$ cat src/rtl/mul_sequencer.sv
// Iterative shift-add multiplier controller for the EX stage (MUL/MULI/MULA).
// Optional early termination on an exhausted multiplier: define MUL_EARLY_OUT_EN.
module mul_sequencer #(
  parameter int unsigned WIDTH          = 32,
  parameter int unsigned BITS_PER_CYCLE = 1
) (
  input  logic             clk,
  input  logic             reset,
  input  logic             start,
  input  logic             acc_en,
  input  logic [WIDTH-1:0] op_a,
  input  logic [WIDTH-1:0] op_b,
  input  logic [WIDTH-1:0] acc_in,
  input  logic             flush,
  output logic             stall,
  output logic             busy,
  output logic             done,
  output logic [WIDTH-1:0] result
);

  localparam int unsigned N     = WIDTH / BITS_PER_CYCLE;
  localparam int unsigned CNT_W = $clog2(N + 1);

  if ((BITS_PER_CYCLE != 1 && BITS_PER_CYCLE != 2 && BITS_PER_CYCLE != 4) ||
      (WIDTH % BITS_PER_CYCLE) != 0) begin : g_bad_cfg
    $error("mul_sequencer: BITS_PER_CYCLE must be 1, 2 or 4 and divide WIDTH");
  end

  typedef enum logic [1:0] {
    S_IDLE,
    S_RUN,
    S_DONE
  } state_t;

  state_t           state;
  logic [WIDTH-1:0] mcand;
  logic [WIDTH-1:0] mplier;
  logic [WIDTH-1:0] acc;
  logic [CNT_W-1:0] count;

  logic [WIDTH-1:0] acc_nxt;
  logic [WIDTH-1:0] mplier_nxt;
  logic             last_iter;

  // Partial products for the multiplier bits retired this cycle.
  always_comb begin
    acc_nxt = acc;
    for (int k = 0; k < int'(BITS_PER_CYCLE); k++) begin
      if (mplier[k]) acc_nxt = acc_nxt + (mcand << k);
    end
  end

  assign mplier_nxt = mplier >> BITS_PER_CYCLE;

`ifdef MUL_EARLY_OUT_EN
  assign last_iter = (count == CNT_W'(1)) || (mplier_nxt == '0);
`else
  assign last_iter = (count == CNT_W'(1));
`endif

  // Stall covers the accepting IDLE cycle combinationally, then all of RUN.
  assign stall = (state == S_RUN) || ((state == S_IDLE) && start && !flush);
  assign busy  = (state != S_IDLE);

  always_ff @(posedge clk) begin
    if (reset) begin
      state  <= S_IDLE;
      mcand  <= '0;
      mplier <= '0;
      acc    <= '0;
      count  <= '0;
      done   <= 1'b0;
      result <= '0;
    end else begin
      done <= 1'b0;
      case (state)
        S_IDLE: begin
          if (start && !flush) begin
            mcand  <= op_a;
            mplier <= op_b;
            acc    <= acc_en ? acc_in : '0;
            count  <= CNT_W'(N);
            state  <= S_RUN;
          end
        end
        S_RUN: begin
          if (flush) begin
            state <= S_IDLE;
          end else begin
            acc    <= acc_nxt;
            mcand  <= mcand << BITS_PER_CYCLE;
            mplier <= mplier_nxt;
            count  <= count - CNT_W'(1);
            if (last_iter) begin
              state  <= S_DONE;
              done   <= 1'b1;
              result <= acc_nxt;
            end
          end
        end
        S_DONE: begin
          // Same instruction still sits in EX; start is not re-sampled here.
          state <= S_IDLE;
        end
        default: begin
          state <= S_IDLE;
        end
      endcase
    end
  end

endmodule

$ cat config.mk
export PLATFORM = ihp-sg13g2
export DESIGN_NAME = mul_sequencer
export DESIGN_NICKNAME = d
export VERILOG_FILES = /design/src/rtl/mul_sequencer.sv
export SDC_FILE = /design/constraint.sdc
export NUM_CORES = 1
export LEC_CHECK = 0
export BUFFER_PORTS_ARGS = -buffer_cell sg13g2_buf_2
export CAP_MARGIN = 20
export CORE_MARGIN = 24
export CORE_UTILIZATION = 63
export CTS_CLUSTER_DIAMETER = 60
export DETAILED_ROUTE_END_ITERATION = 8
export PLACE_DENSITY_LB_ADDON = 0.05
export SLEW_MARGIN = 25
export SYNTH_ARGS = -nofsm -noshare
export SYNTH_HDL_FRONTEND = slang
export SYNTH_SLANG_ARGS = --single-unit
$ cat constraint.sdc
create_clock -name clk -period 4.5 [get_ports clk]
set_input_delay 0.675 -clock clk [delete_from_list [all_inputs] [get_ports clk]]
set_output_delay 0.675 -clock clk [all_outputs]
set_load 0.01 [all_outputs]
==> impl_metrics.py, run 1 <==
metrics = {
    "synth": {
        "synth_ff_type": "dfrbpq_1",
        "yosysSeqAreaShare_pct": 42.0,
        "synth_mux_area_share_pct": 6.71,
        "synth-compound-area-share_pct": 11.0,
        "synthCells": 1088,
        "synth_comb_area_leader": "simple AND/OR/NAND/NOR gates",
        "yosys.area_share.xor_xnor_pct": 5.54,
        "synth-simple-area-share_pct": 27.8,
        "synthesis.area_sq_um": 16000,
        "yosysWarnings": 1,
        "synth-seq-cells": 137,
        "syn_area_per_cell_sq_um": 14.7,
        "ys_types": 35,
    },
    "worst_setup_path": {
        "crit_chain": "a22oi_1, nor3_2, o21ai_1, nand2_2, a221oi_1, o21ai_1, nand3_1, a221oi_1, nor3_2, xor2_1, nor2_1, o21ai_1, a221oi_1",
        "crit_fanout": 5,
        "cp-start-kind": "register",
        "path_buf_inv": 0,
        "critical_path_arrival_ns": 2.78,
        "critical-path-top-delay-family": "compound AO/OA/AOI/OAI gates",
        "cp.required_ns": 4.72,
        "path_class": "register to register",
        "crit_path_end_kind": "register",
        "critPathSlowestCell": "a221oi_1",
        "cpPeakStageDelay_ns": 0.39,
    },
    "timing": {
        "rsz0062_at_grt": "false",
        "fin_crit_sh_pct": 56.9,
        "min_period_ns": 2.56,
        "report.final.slew_viol_count": 0,
        "tightest_slew_ns": 0.452,
        "finalSetupTns_ns": 0,
        "setup_viol": 0,
        "slew_headroom_pct": 82.0,
        "fin_ws_ns": 1.94,
        "drv_fanout": 1,
        "fmax_ghz": 0.391,
        "hold_viol": 0,
        "finClkSkew_ns": 0.00715,
    },
    "clock_tree": {
        "hold_buffers": 0,
        "cts-root-buf": "buf_8",
        "numCtsBuffers": 49,
        "clock_path_buffers": 3,
        "postCtsResizedCells": 0,
        "cts_tree": "built",
        "clkLatencyLatePin_ns": 0.37,
        "clk_pin_slew_worst_paths_ns": 0.03,
        "cts_setup_buffers": 0,
        "clock-sinks": 137,
        "cts_max_level": 5,
    },
    "place": {
        "dp.final_hpwl_um": 27700,
        "preCtsSetupSlack_ns": 2.01,
        "portBuffers": 135,
        "routabilityCongestion": 0.508,
    },
    "routing": {
        "drt-total-wl_um": 35600,
        "drt-wirelength-per-cell_um": 25.5,
        "via_count": 8195,
        "via_per_inst": 5.86,
        "drc_errors": 0,
        "drtIter0Drc": 519,
        "drt_pass1_iterations": 5,
        "ant_nets": 0,
    },
    "grt": {
        "grt_max_degree": 17,
        "antenna_found_initial": 0,
        "grt_pass1_wl_um": 55300,
        "overflow": 0,
        "grt_use_total_pct": 11.1,
        "first_global_vias": 8287,
    },
    "floorplanning": {
        "die_h_um": 207,
        "io_pins": 136,
        "row_count": 41,
        "dieWidth_um": 207,
        "num_tap_cells": 0,
        "start_util_pct": 64.9,
        "coreArea_sq_um": 24600,
        "die_area_sq_um": 43000,
    },
    "final_layout": {
        "nets": 1492,
        "antennaDiodeCount": 0,
        "drive_above_1_share_pct": 13.7,
        "areaGrowthSynthToFinish_pct": 21.7,
    },
    "run": {
        "drv_cap": 0,
    },
    "outcome": {
        "failed_checks": "max-fanout violations",
        "status": "finished, violations left",
    },
    "power": {
        "p_per_area_nw_per_um2": 186,
        "leakage_nw": 434,
        "peakVddDrop_uv": 6860,
    },
    "hold_path": {
        "min_path_type": "register to register",
    },
}
## registers in the layout, indices dropped and copies added (netlist names)
signal	count
acc	32
count	6
done	1
mcand	32
mplier	32
result	32
state	2
## final timing paths
kind	depth (start not counted)	start	slack, ns	to
min reg2reg	2	mcand[29]$_SDFFE_PP0P_	0.30	mcand[29]$_SDFFE_PP0P_
max	13	mcand[0]$_SDFFE_PP0P_	1.94	acc[30]$_SDFFE_PP0P_
max reg2reg	13	mcand[0]$_SDFFE_PP0P_	1.94	acc[30]$_SDFFE_PP0P_
min	2	mcand[29]$_SDFFE_PP0P_	0.30	mcand[29]$_SDFFE_PP0P_
## cell usage in the layout, fill, tap and decap left out
| cell | instances |
|---|---|
| a21oi_1 | 43 |
| or3_1 | 7 |
| or4_1 | 3 |
| nand3b_1 | 15 |
| mux2_2 | 1 |
| nand3_1 | 25 |
| xnor2_1 | 45 |
| and3_1 | 14 |
| inv_1 | 41 |
| nand2_1 | 68 |
| nor3_2 | 2 |
| o21ai_1 | 58 |
| a221oi_1 | 30 |
| buf_8 | 33 |
| nor4_1 | 4 |
| or2_1 | 16 |
| nor3_1 | 91 |
| tiehi | 137 |
| nor2_1 | 226 |
| dfrbpq_1 | 137 |
| a21o_1 | 12 |
| xor2_1 | 16 |
| and2_1 | 25 |
| buf_16 | 16 |
| nor2_2 | 2 |
| buf_1 | 87 |
| nor2b_1 | 4 |
| nand2b_1 | 5 |
| a22oi_1 | 24 |
| buf_2 | 135 |
| mux2_1 | 58 |
| nand4_1 | 13 |
| and4_1 | 2 |
| nand2_2 | 3 |
## worst register-to-register path, stage delays in order, from the launching register on
cell	delay (ns)
dfrbpq_1	0.22
a22oi_1	0.15
nor3_2	0.08
o21ai_1	0.15
nand2_2	0.13
a221oi_1	0.39
o21ai_1	0.21
nand3_1	0.17
a221oi_1	0.13
nor3_2	0.22
xor2_1	0.13
nor2_1	0.16
o21ai_1	0.09
a221oi_1	0.17
## through the flow
step	area (sq um)	util [%]	instances	hold WS, ns	power [mW]
2_1_floorplan	17000	-	1224	0.273	2.01
3_3_place_gp	17900	72.7	1340	0.286	2.09
3_5_place_dp	17900	72.7	1340	0.295	2.09
4_1_cts	19500	79.0	1398	0.302	3.61
5_1_grt	19500	79.0	1398	0.318	3.71
6_report	19500	79.0	1398	0.301	3.61
## per-layer routing
layer | GRT usage [%] | vias up | wire, um | part of all wire, %
Metal2 | 28.8 | 3641 | 18900 | 53
Metal4 | 0.496 | 5 | 1860 | 5.2
Metal3 | 16.4 | 272 | 14800 | 42
Metal5 | 0 | - | 55 | 0.15
Metal1 | - | 4277 | - | -
## cell usage after synthesis, types with 4 or more instances
cell type | number | share of area, %
nand3b_1 | 15 | 1.2
nor4_1 | 4 | 0.27
inv_1 | 32 | 1.1
mux2_1 | 58 | 6.6
buf_1 | 83 | 3.8
a22oi_1 | 24 | 1.6
and3_1 | 14 | 1.1
buf_2 | 13 | 0.74
o21ai_1 | 58 | 3.3
nand4_1 | 13 | 0.89
and2_1 | 25 | 1.4
dfrbpq_1 | 137 | 42
xor2_1 | 16 | 1.5
nand3_1 | 25 | 1.4
nor2b_1 | 4 | 0.23
buf_8 | 4 | 0.59
a221oi_1 | 30 | 2.7
nand2_1 | 68 | 3.1
nor3_1 | 91 | 5.2
xnor2_1 | 45 | 4.1
nand2b_1 | 5 | 0.28
or2_1 | 16 | 0.91
a21o_1 | 12 | 0.95
or3_1 | 7 | 0.56
nor2_1 | 226 | 10
a21oi_1 | 43 | 2.4
buf_4 | 5 | 0.45
## area by class of cell
type | instances | area (sq um)
clock buffer | 49 | 1500
fill | 1105 | 5170
sequential | 137 | 6710
tie | 137 | 994
clock inverter | 9 | 49.0
inverter | 32 | 174
timing repair buffer | 222 | 1860
multi-input combinational | 812 | 8160
## power breakdown
group / switching, mW / internal [mW]
logic: 0.173 / 0.134
registers: 0.0506 / 1.73
clock network: 0.461 / 1.06
## cells by family after synthesis
| kind of cell | after synthesis |
|---|---|
| AO/OA/AOI/OAI | 167 |
| XOR/XNOR | 61 |
| buffers and inverters | 138 |
| flip-flops | 137 |
| multiplexers | 59 |
| other | 1 |
| AND/OR/NAND/NOR | 525 |
No activity file was read; power rests on OpenSTA's default activity.
==> inputs of run 2 (changes only) <==
CORE_UTILIZATION = 53   (was 63)
clock period = 2.25 ns   (was 4.5 ns; I/O delays follow)
==> impl_metrics.py, run 2 (same netlist as run 1, synthesis figures left out) <==
metrics = {
    "outcome": {
        "status": "finished, violations left",
        "failed_checks": "max-fanout violations",
    },
    "timing": {
        "finClkSkew_ns": 0.0275,
        "fin_crit_sh_pct": 98.2,
        "drv_fanout": 1,
        "min_period_ns": 2.21,
        "hold_viol": 0,
        "report.final.slew_viol_count": 0,
        "rsz0062_at_grt": "true",
        "tightest_slew_ns": 0.367,
        "fmax_ghz": 0.453,
        "setup_viol": 0,
        "fin_ws_ns": 0.0402,
        "slew_headroom_pct": 85.3,
    },
    "clock_tree": {
        "clkLatencyLatePin_ns": 0.39,
        "cts_tree": "built",
        "clk_pin_slew_worst_paths_ns": 0.03,
        "hold_buffers": 0,
        "clock-sinks": 137,
        "cts-root-buf": "buf_8",
        "cts_max_level": 5,
        "numCtsBuffers": 49,
        "clock_path_buffers": 3,
    },
    "floorplanning": {
        "dieWidth_um": 222,
        "start_util_pct": 54.3,
        "io_pins": 136,
        "die_area_sq_um": 49100,
        "coreArea_sq_um": 29500,
        "num_tap_cells": 0,
        "row_count": 45,
        "die_h_um": 222,
    },
    "final_layout": {
        "nets": 1545,
        "nFillCells": 1533,
        "drive_above_1_share_pct": 15.1,
        "antennaDiodeCount": 0,
        "fin_util_pct": 67.7,
        "final_common_cell": "nor2_1",
        "fin_cells": 1451,
        "areaGrowthSynthToFinish_pct": 24.7,
        "mostFrequentLayoutCells": "223 x nor2_1, 142 x buf_2, 137 x tiehi",
    },
    "place": {
        "portBuffers": 135,
        "preCtsSetupSlack_ns": 0.0251,
        "place_inst": 1375,
        "dp.final_hpwl_um": 29200,
        "routabilityCongestion": 0.513,
    },
    "grt": {
        "grt_max_degree": 17,
        "overflow": 0,
        "grt_use_total_pct": 9.94,
        "grt_pass1_wl_um": 56200,
        "antenna_found_initial": 0,
        "first_global_vias": 8486,
    },
    "hold_path": {
        "holdCritStartpoint": "op_b[31]",
        "min_path_type": "primary input to register",
    },
    "routing": {
        "drt-wirelength-per-cell_um": 25.5,
        "via_count": 8291,
        "drtIter0Drc": 389,
        "via_per_inst": 5.71,
        "drc_errors": 0,
        "drt_pass1_iterations": 5,
        "ant_nets": 0,
        "drt-total-wl_um": 37100,
    },
    "worst_setup_path": {
        "crit_path_start": "acc[1]$_SDFFE_PP0P_",
        "critical_path_arrival_ns": 2.46,
        "timing.rr.start": "acc[1]$_SDFFE_PP0P_",
        "crit_fanout": 4,
        "cp.required_ns": 2.50,
        "cp-start-kind": "register",
        "path_class": "register to register",
        "crit_path_end_kind": "register",
    },
    "power": {
        "p_per_area_nw_per_um2": 364,
        "leakage_nw": 701,
        "power_mw": 7.25,
        "peakVddDrop_uv": 5950,
    },
    "run": {
        "drv_cap": 0,
    },
}
[run 2: cell types whose count changed in the layout (fill, tap and decap cells not counted), sizes merged]
cell	delta
buf	+53
[run 2: final cells by class]
type	count	area, sq um	area share [%]
Inverter	32	174	0.873
Timing Repair Buffer	275	2260	11.3
Multi-Input combinational cell	812	8240	41.3
Tie cell	137	994	4.99
Sequential cell	137	6720	33.7
Clock inverter	9	49.0	0.246
Clock buffer	49	1500	7.54
[run 2: through the flow]
stage	hold WS, ns	cell area, sq um	TNS, ns
floorplan	0.273	17000	0
global placement	0.295	18200	0
detailed placement	0.291	18200	0
CTS	0.140	19700	0
global route	0.116	19900	-1.48
finish	0.160	19900	0
[run 2: final timing paths]
check | to | slack [ns] | cells after the start
max reg2reg | acc[31]$_SDFFE_PP0P_ | 0.04 | 15
min | mplier[31]$_SDFFE_PP0P_ | 0.16 | 3
max | acc[31]$_SDFFE_PP0P_ | 0.04 | 15
min reg2reg | mcand[29]$_SDFFE_PP0P_ | 0.30 | 2
[run 2: timing repair]
action,4_1_cts,5_1_grt
setup buffers,0,19
endpoints found under the setup margin,1,27
pin swaps,0,42
resized for setup,1,19
[run 2: metal layers]
metal | wire length [um] | vias to the layer above | track usage (%)
Metal1 | - | 4387 | -
Metal2 | 19700 | 3687 | 24.9
Metal3 | 16000 | 213 | 15.5
Metal4 | 1400 | 4 | 0.397
Metal5 | 9 | - | 0
[run 2: power by group]
group          switching [mW]  internal (mW)
Clock                   0.927           2.12
Sequential             0.0892           3.46
Combinational           0.368          0.283
Total                    1.38           5.87
[run 2: worst max-delay path, stage by stage (launching register included)]
cell and delay, ns:
dfrbpq_1 0.20, a22oi_1 0.13, nor3_2 0.09, o21ai_1 0.16, nand2_2 0.08, a221oi_1 0.16, buf_2 0.14, o21ai_1 0.09
nand3_1 0.05, buf_4 0.10, a221oi_1 0.09, nor3_2 0.20, a21o_1 0.12, nand4_1 0.17, or4_1 0.25, nand4_1 0.05
==> inputs of run 3 (changes only) <==
CORE_ASPECT_RATIO = 1.4   (was default)
==> impl_metrics.py, run 3 (same netlist as run 1, synthesis figures left out) <==
metrics = {
    "timing": {
        "fmax_ghz": 0.460,
        "setup_viol": 0,
        "finClkSkew_ns": 0.0120,
        "report.final.slew_viol_count": 0,
        "hold_viol": 0,
        "fin_crit_sh_pct": 96.6,
        "drv_fanout": 1,
        "rsz0062_at_grt": "true",
        "slew_headroom_pct": 85.1,
        "min_period_ns": 2.17,
        "fin_ws_ns": 0.0757,
        "tightest_slew_ns": 0.373,
    },
    "grt": {
        "overflow": 0,
        "antenna_found_initial": 0,
        "grt_max_degree": 17,
        "grt_use_total_pct": 9.95,
        "grt_pass1_wl_um": 57300,
        "first_global_vias": 8515,
    },
    "worst_setup_path": {
        "ff2ff_setup_slack_ns": 0.08,
        "crit_fanout": 4,
        "crit_top_cell": "nand4_1",
        "path_class": "register to register",
        "critical_path_arrival_ns": 2.42,
        "crit_path_end_kind": "register",
        "cp-start-kind": "register",
        "cpPeakStageDelay_ns": 0.19,
        "crit_chain": "xnor2_1, or3_1, or3_1, nand3_1, a221oi_1, buf_2, o21ai_1, nand3_1, buf_1, a221oi_1, nor3_2, nand4_1, nand4_1, buf_2, or4_1, nand4_1",
        "r2r_cells": 16,
        "critPathSlowestCell": "dfrbpq_2",
        "cp.required_ns": 2.49,
    },
    "final_layout": {
        "antennaDiodeCount": 0,
        "seq_area_sq_um": 6720,
        "multi_input_area_sq_um": 8200,
        "design_area_sq_um": 19900,
        "final_common_cell": "nor2_1",
        "areaGrowthSynthToFinish_pct": 24.8,
        "nets": 1545,
        "mostFrequentLayoutCells": "225 x nor2_1, 144 x buf_2, 137 x tiehi",
        "drive_above_1_share_pct": 15.1,
        "nFillCells": 1542,
    },
    "routing": {
        "via_per_inst": 5.77,
        "metal2_length_um": 18900,
        "routed.top_layer": "Metal4",
        "ant_nets": 0,
        "drt-wirelength-per-cell_um": 25.3,
        "drt_pass1_iterations": 4,
        "wl_metal3_um": 16000,
        "drtIter0Drc": 485,
        "via_count": 8374,
        "drc_errors": 0,
        "drt-total-wl_um": 36800,
        "routed-wl-metal4_um": 1820,
    },
    "power": {
        "p_per_area_nw_per_um2": 363,
        "leakage_nw": 692,
        "peakVddDrop_uv": 6590,
        "power_mw": 7.24,
    },
    "clock_tree": {
        "clock_path_buffers": 3,
        "cts-root-buf": "buf_8",
        "clkLatencyLatePin_ns": 0.37,
        "cts_tree": "built",
        "numCtsBuffers": 49,
        "clock-sinks": 137,
        "clk_pin_slew_worst_paths_ns": 0.03,
        "cts_max_level": 5,
    },
    "place": {
        "dp.final_hpwl_um": 29300,
        "preCtsSetupSlack_ns": -0.000646,
        "portBuffers": 135,
        "placed_area_sq_um": 18200,
        "routabilityCongestion": 0.518,
    },
    "hold_path": {
        "hold_depth": 2,
        "min_path_type": "primary input to register",
    },
    "floorplanning": {
        "dieWidth_um": 195,
        "io_pins": 136,
        "num_tap_cells": 0,
        "die_area_sq_um": 49400,
        "coreArea_sq_um": 29300,
        "die_h_um": 254,
        "start_util_pct": 54.5,
        "row_count": 53,
    },
    "run": {
        "drv_cap": 0,
    },
    "outcome": {
        "status": "finished, violations left",
        "failed_checks": "max-fanout violations",
    },
}
run 3: cell type report:
type,count,share of cell area (%)
inverter,32,0.873
tie,137,4.98
clock buffer,49,7.54
timing repair buffer,275,11.6
sequential,137,33.7
multi-input combinational,812,41.1
clock inverter,9,0.246
run 3: stage by stage:
step | setup TNS (ns) | utilization [%] | hold WS [ns] | std cells
3_5_place_dp | -0.000646 | 62.1 | 0.295 | 1375
2_1_floorplan | 0 | - | 0.273 | 1224
3_3_place_gp | 0 | 62.1 | 0.285 | 1375
6_report | 0 | 68.0 | 0.139 | 1451
5_1_grt | -0.326 | 68.0 | 0.133 | 1451
4_1_cts | 0 | 67.4 | 0.121 | 1433
run 3: path summary, 6_finish.rpt:
path	endpoint	startpoint
setup / recovery	acc[31]$_SDFFE_PP0P_	mcand[8]$_SDFFE_PP0P_
hold / removal	mplier[8]$_SDFFE_PP0P_	reset
setup reg to reg	acc[31]$_SDFFE_PP0P_	mcand[8]$_SDFFE_PP0P_
hold reg to reg	mcand[29]$_SDFFE_PP0P_	mcand[29]$_SDFFE_PP0P_
run 3: critical path, delay by kind of cell, from the launching register on:
family / cells / cell delay [ns]
AOI/OAI and AO/OA: 3 / 0.38
xor gates and xnor gates: 1 / 0.09
buffers and inverters: 3 / 0.35
DFF: 1 / 0.19
and+or+nand+nor: 9 / 1.05
run 3: per-layer routing:
metal | global-route usage (%) | vias up
Metal3 | 15.5 | 229
Metal1 | - | 4388
Metal2 | 24.8 | 3757
Metal4 | 0.530 | 0
Metal5 | 0 | -
run 3: power breakdown:
group / switching, mW / internal (mW)
registers: 0.0809 / 3.47
clock network: 0.910 / 2.12
logic: 0.372 / 0.291
total: 1.36 / 5.87
run 3: timing repair:
item | 4_1_cts | 5_1_grt
pin swaps | 0 | 14
setup buffers | 0 | 18
hold buffers | 0 | 0
setup endpoints to repair | 1 | 21
resized for setup | 1 | 10
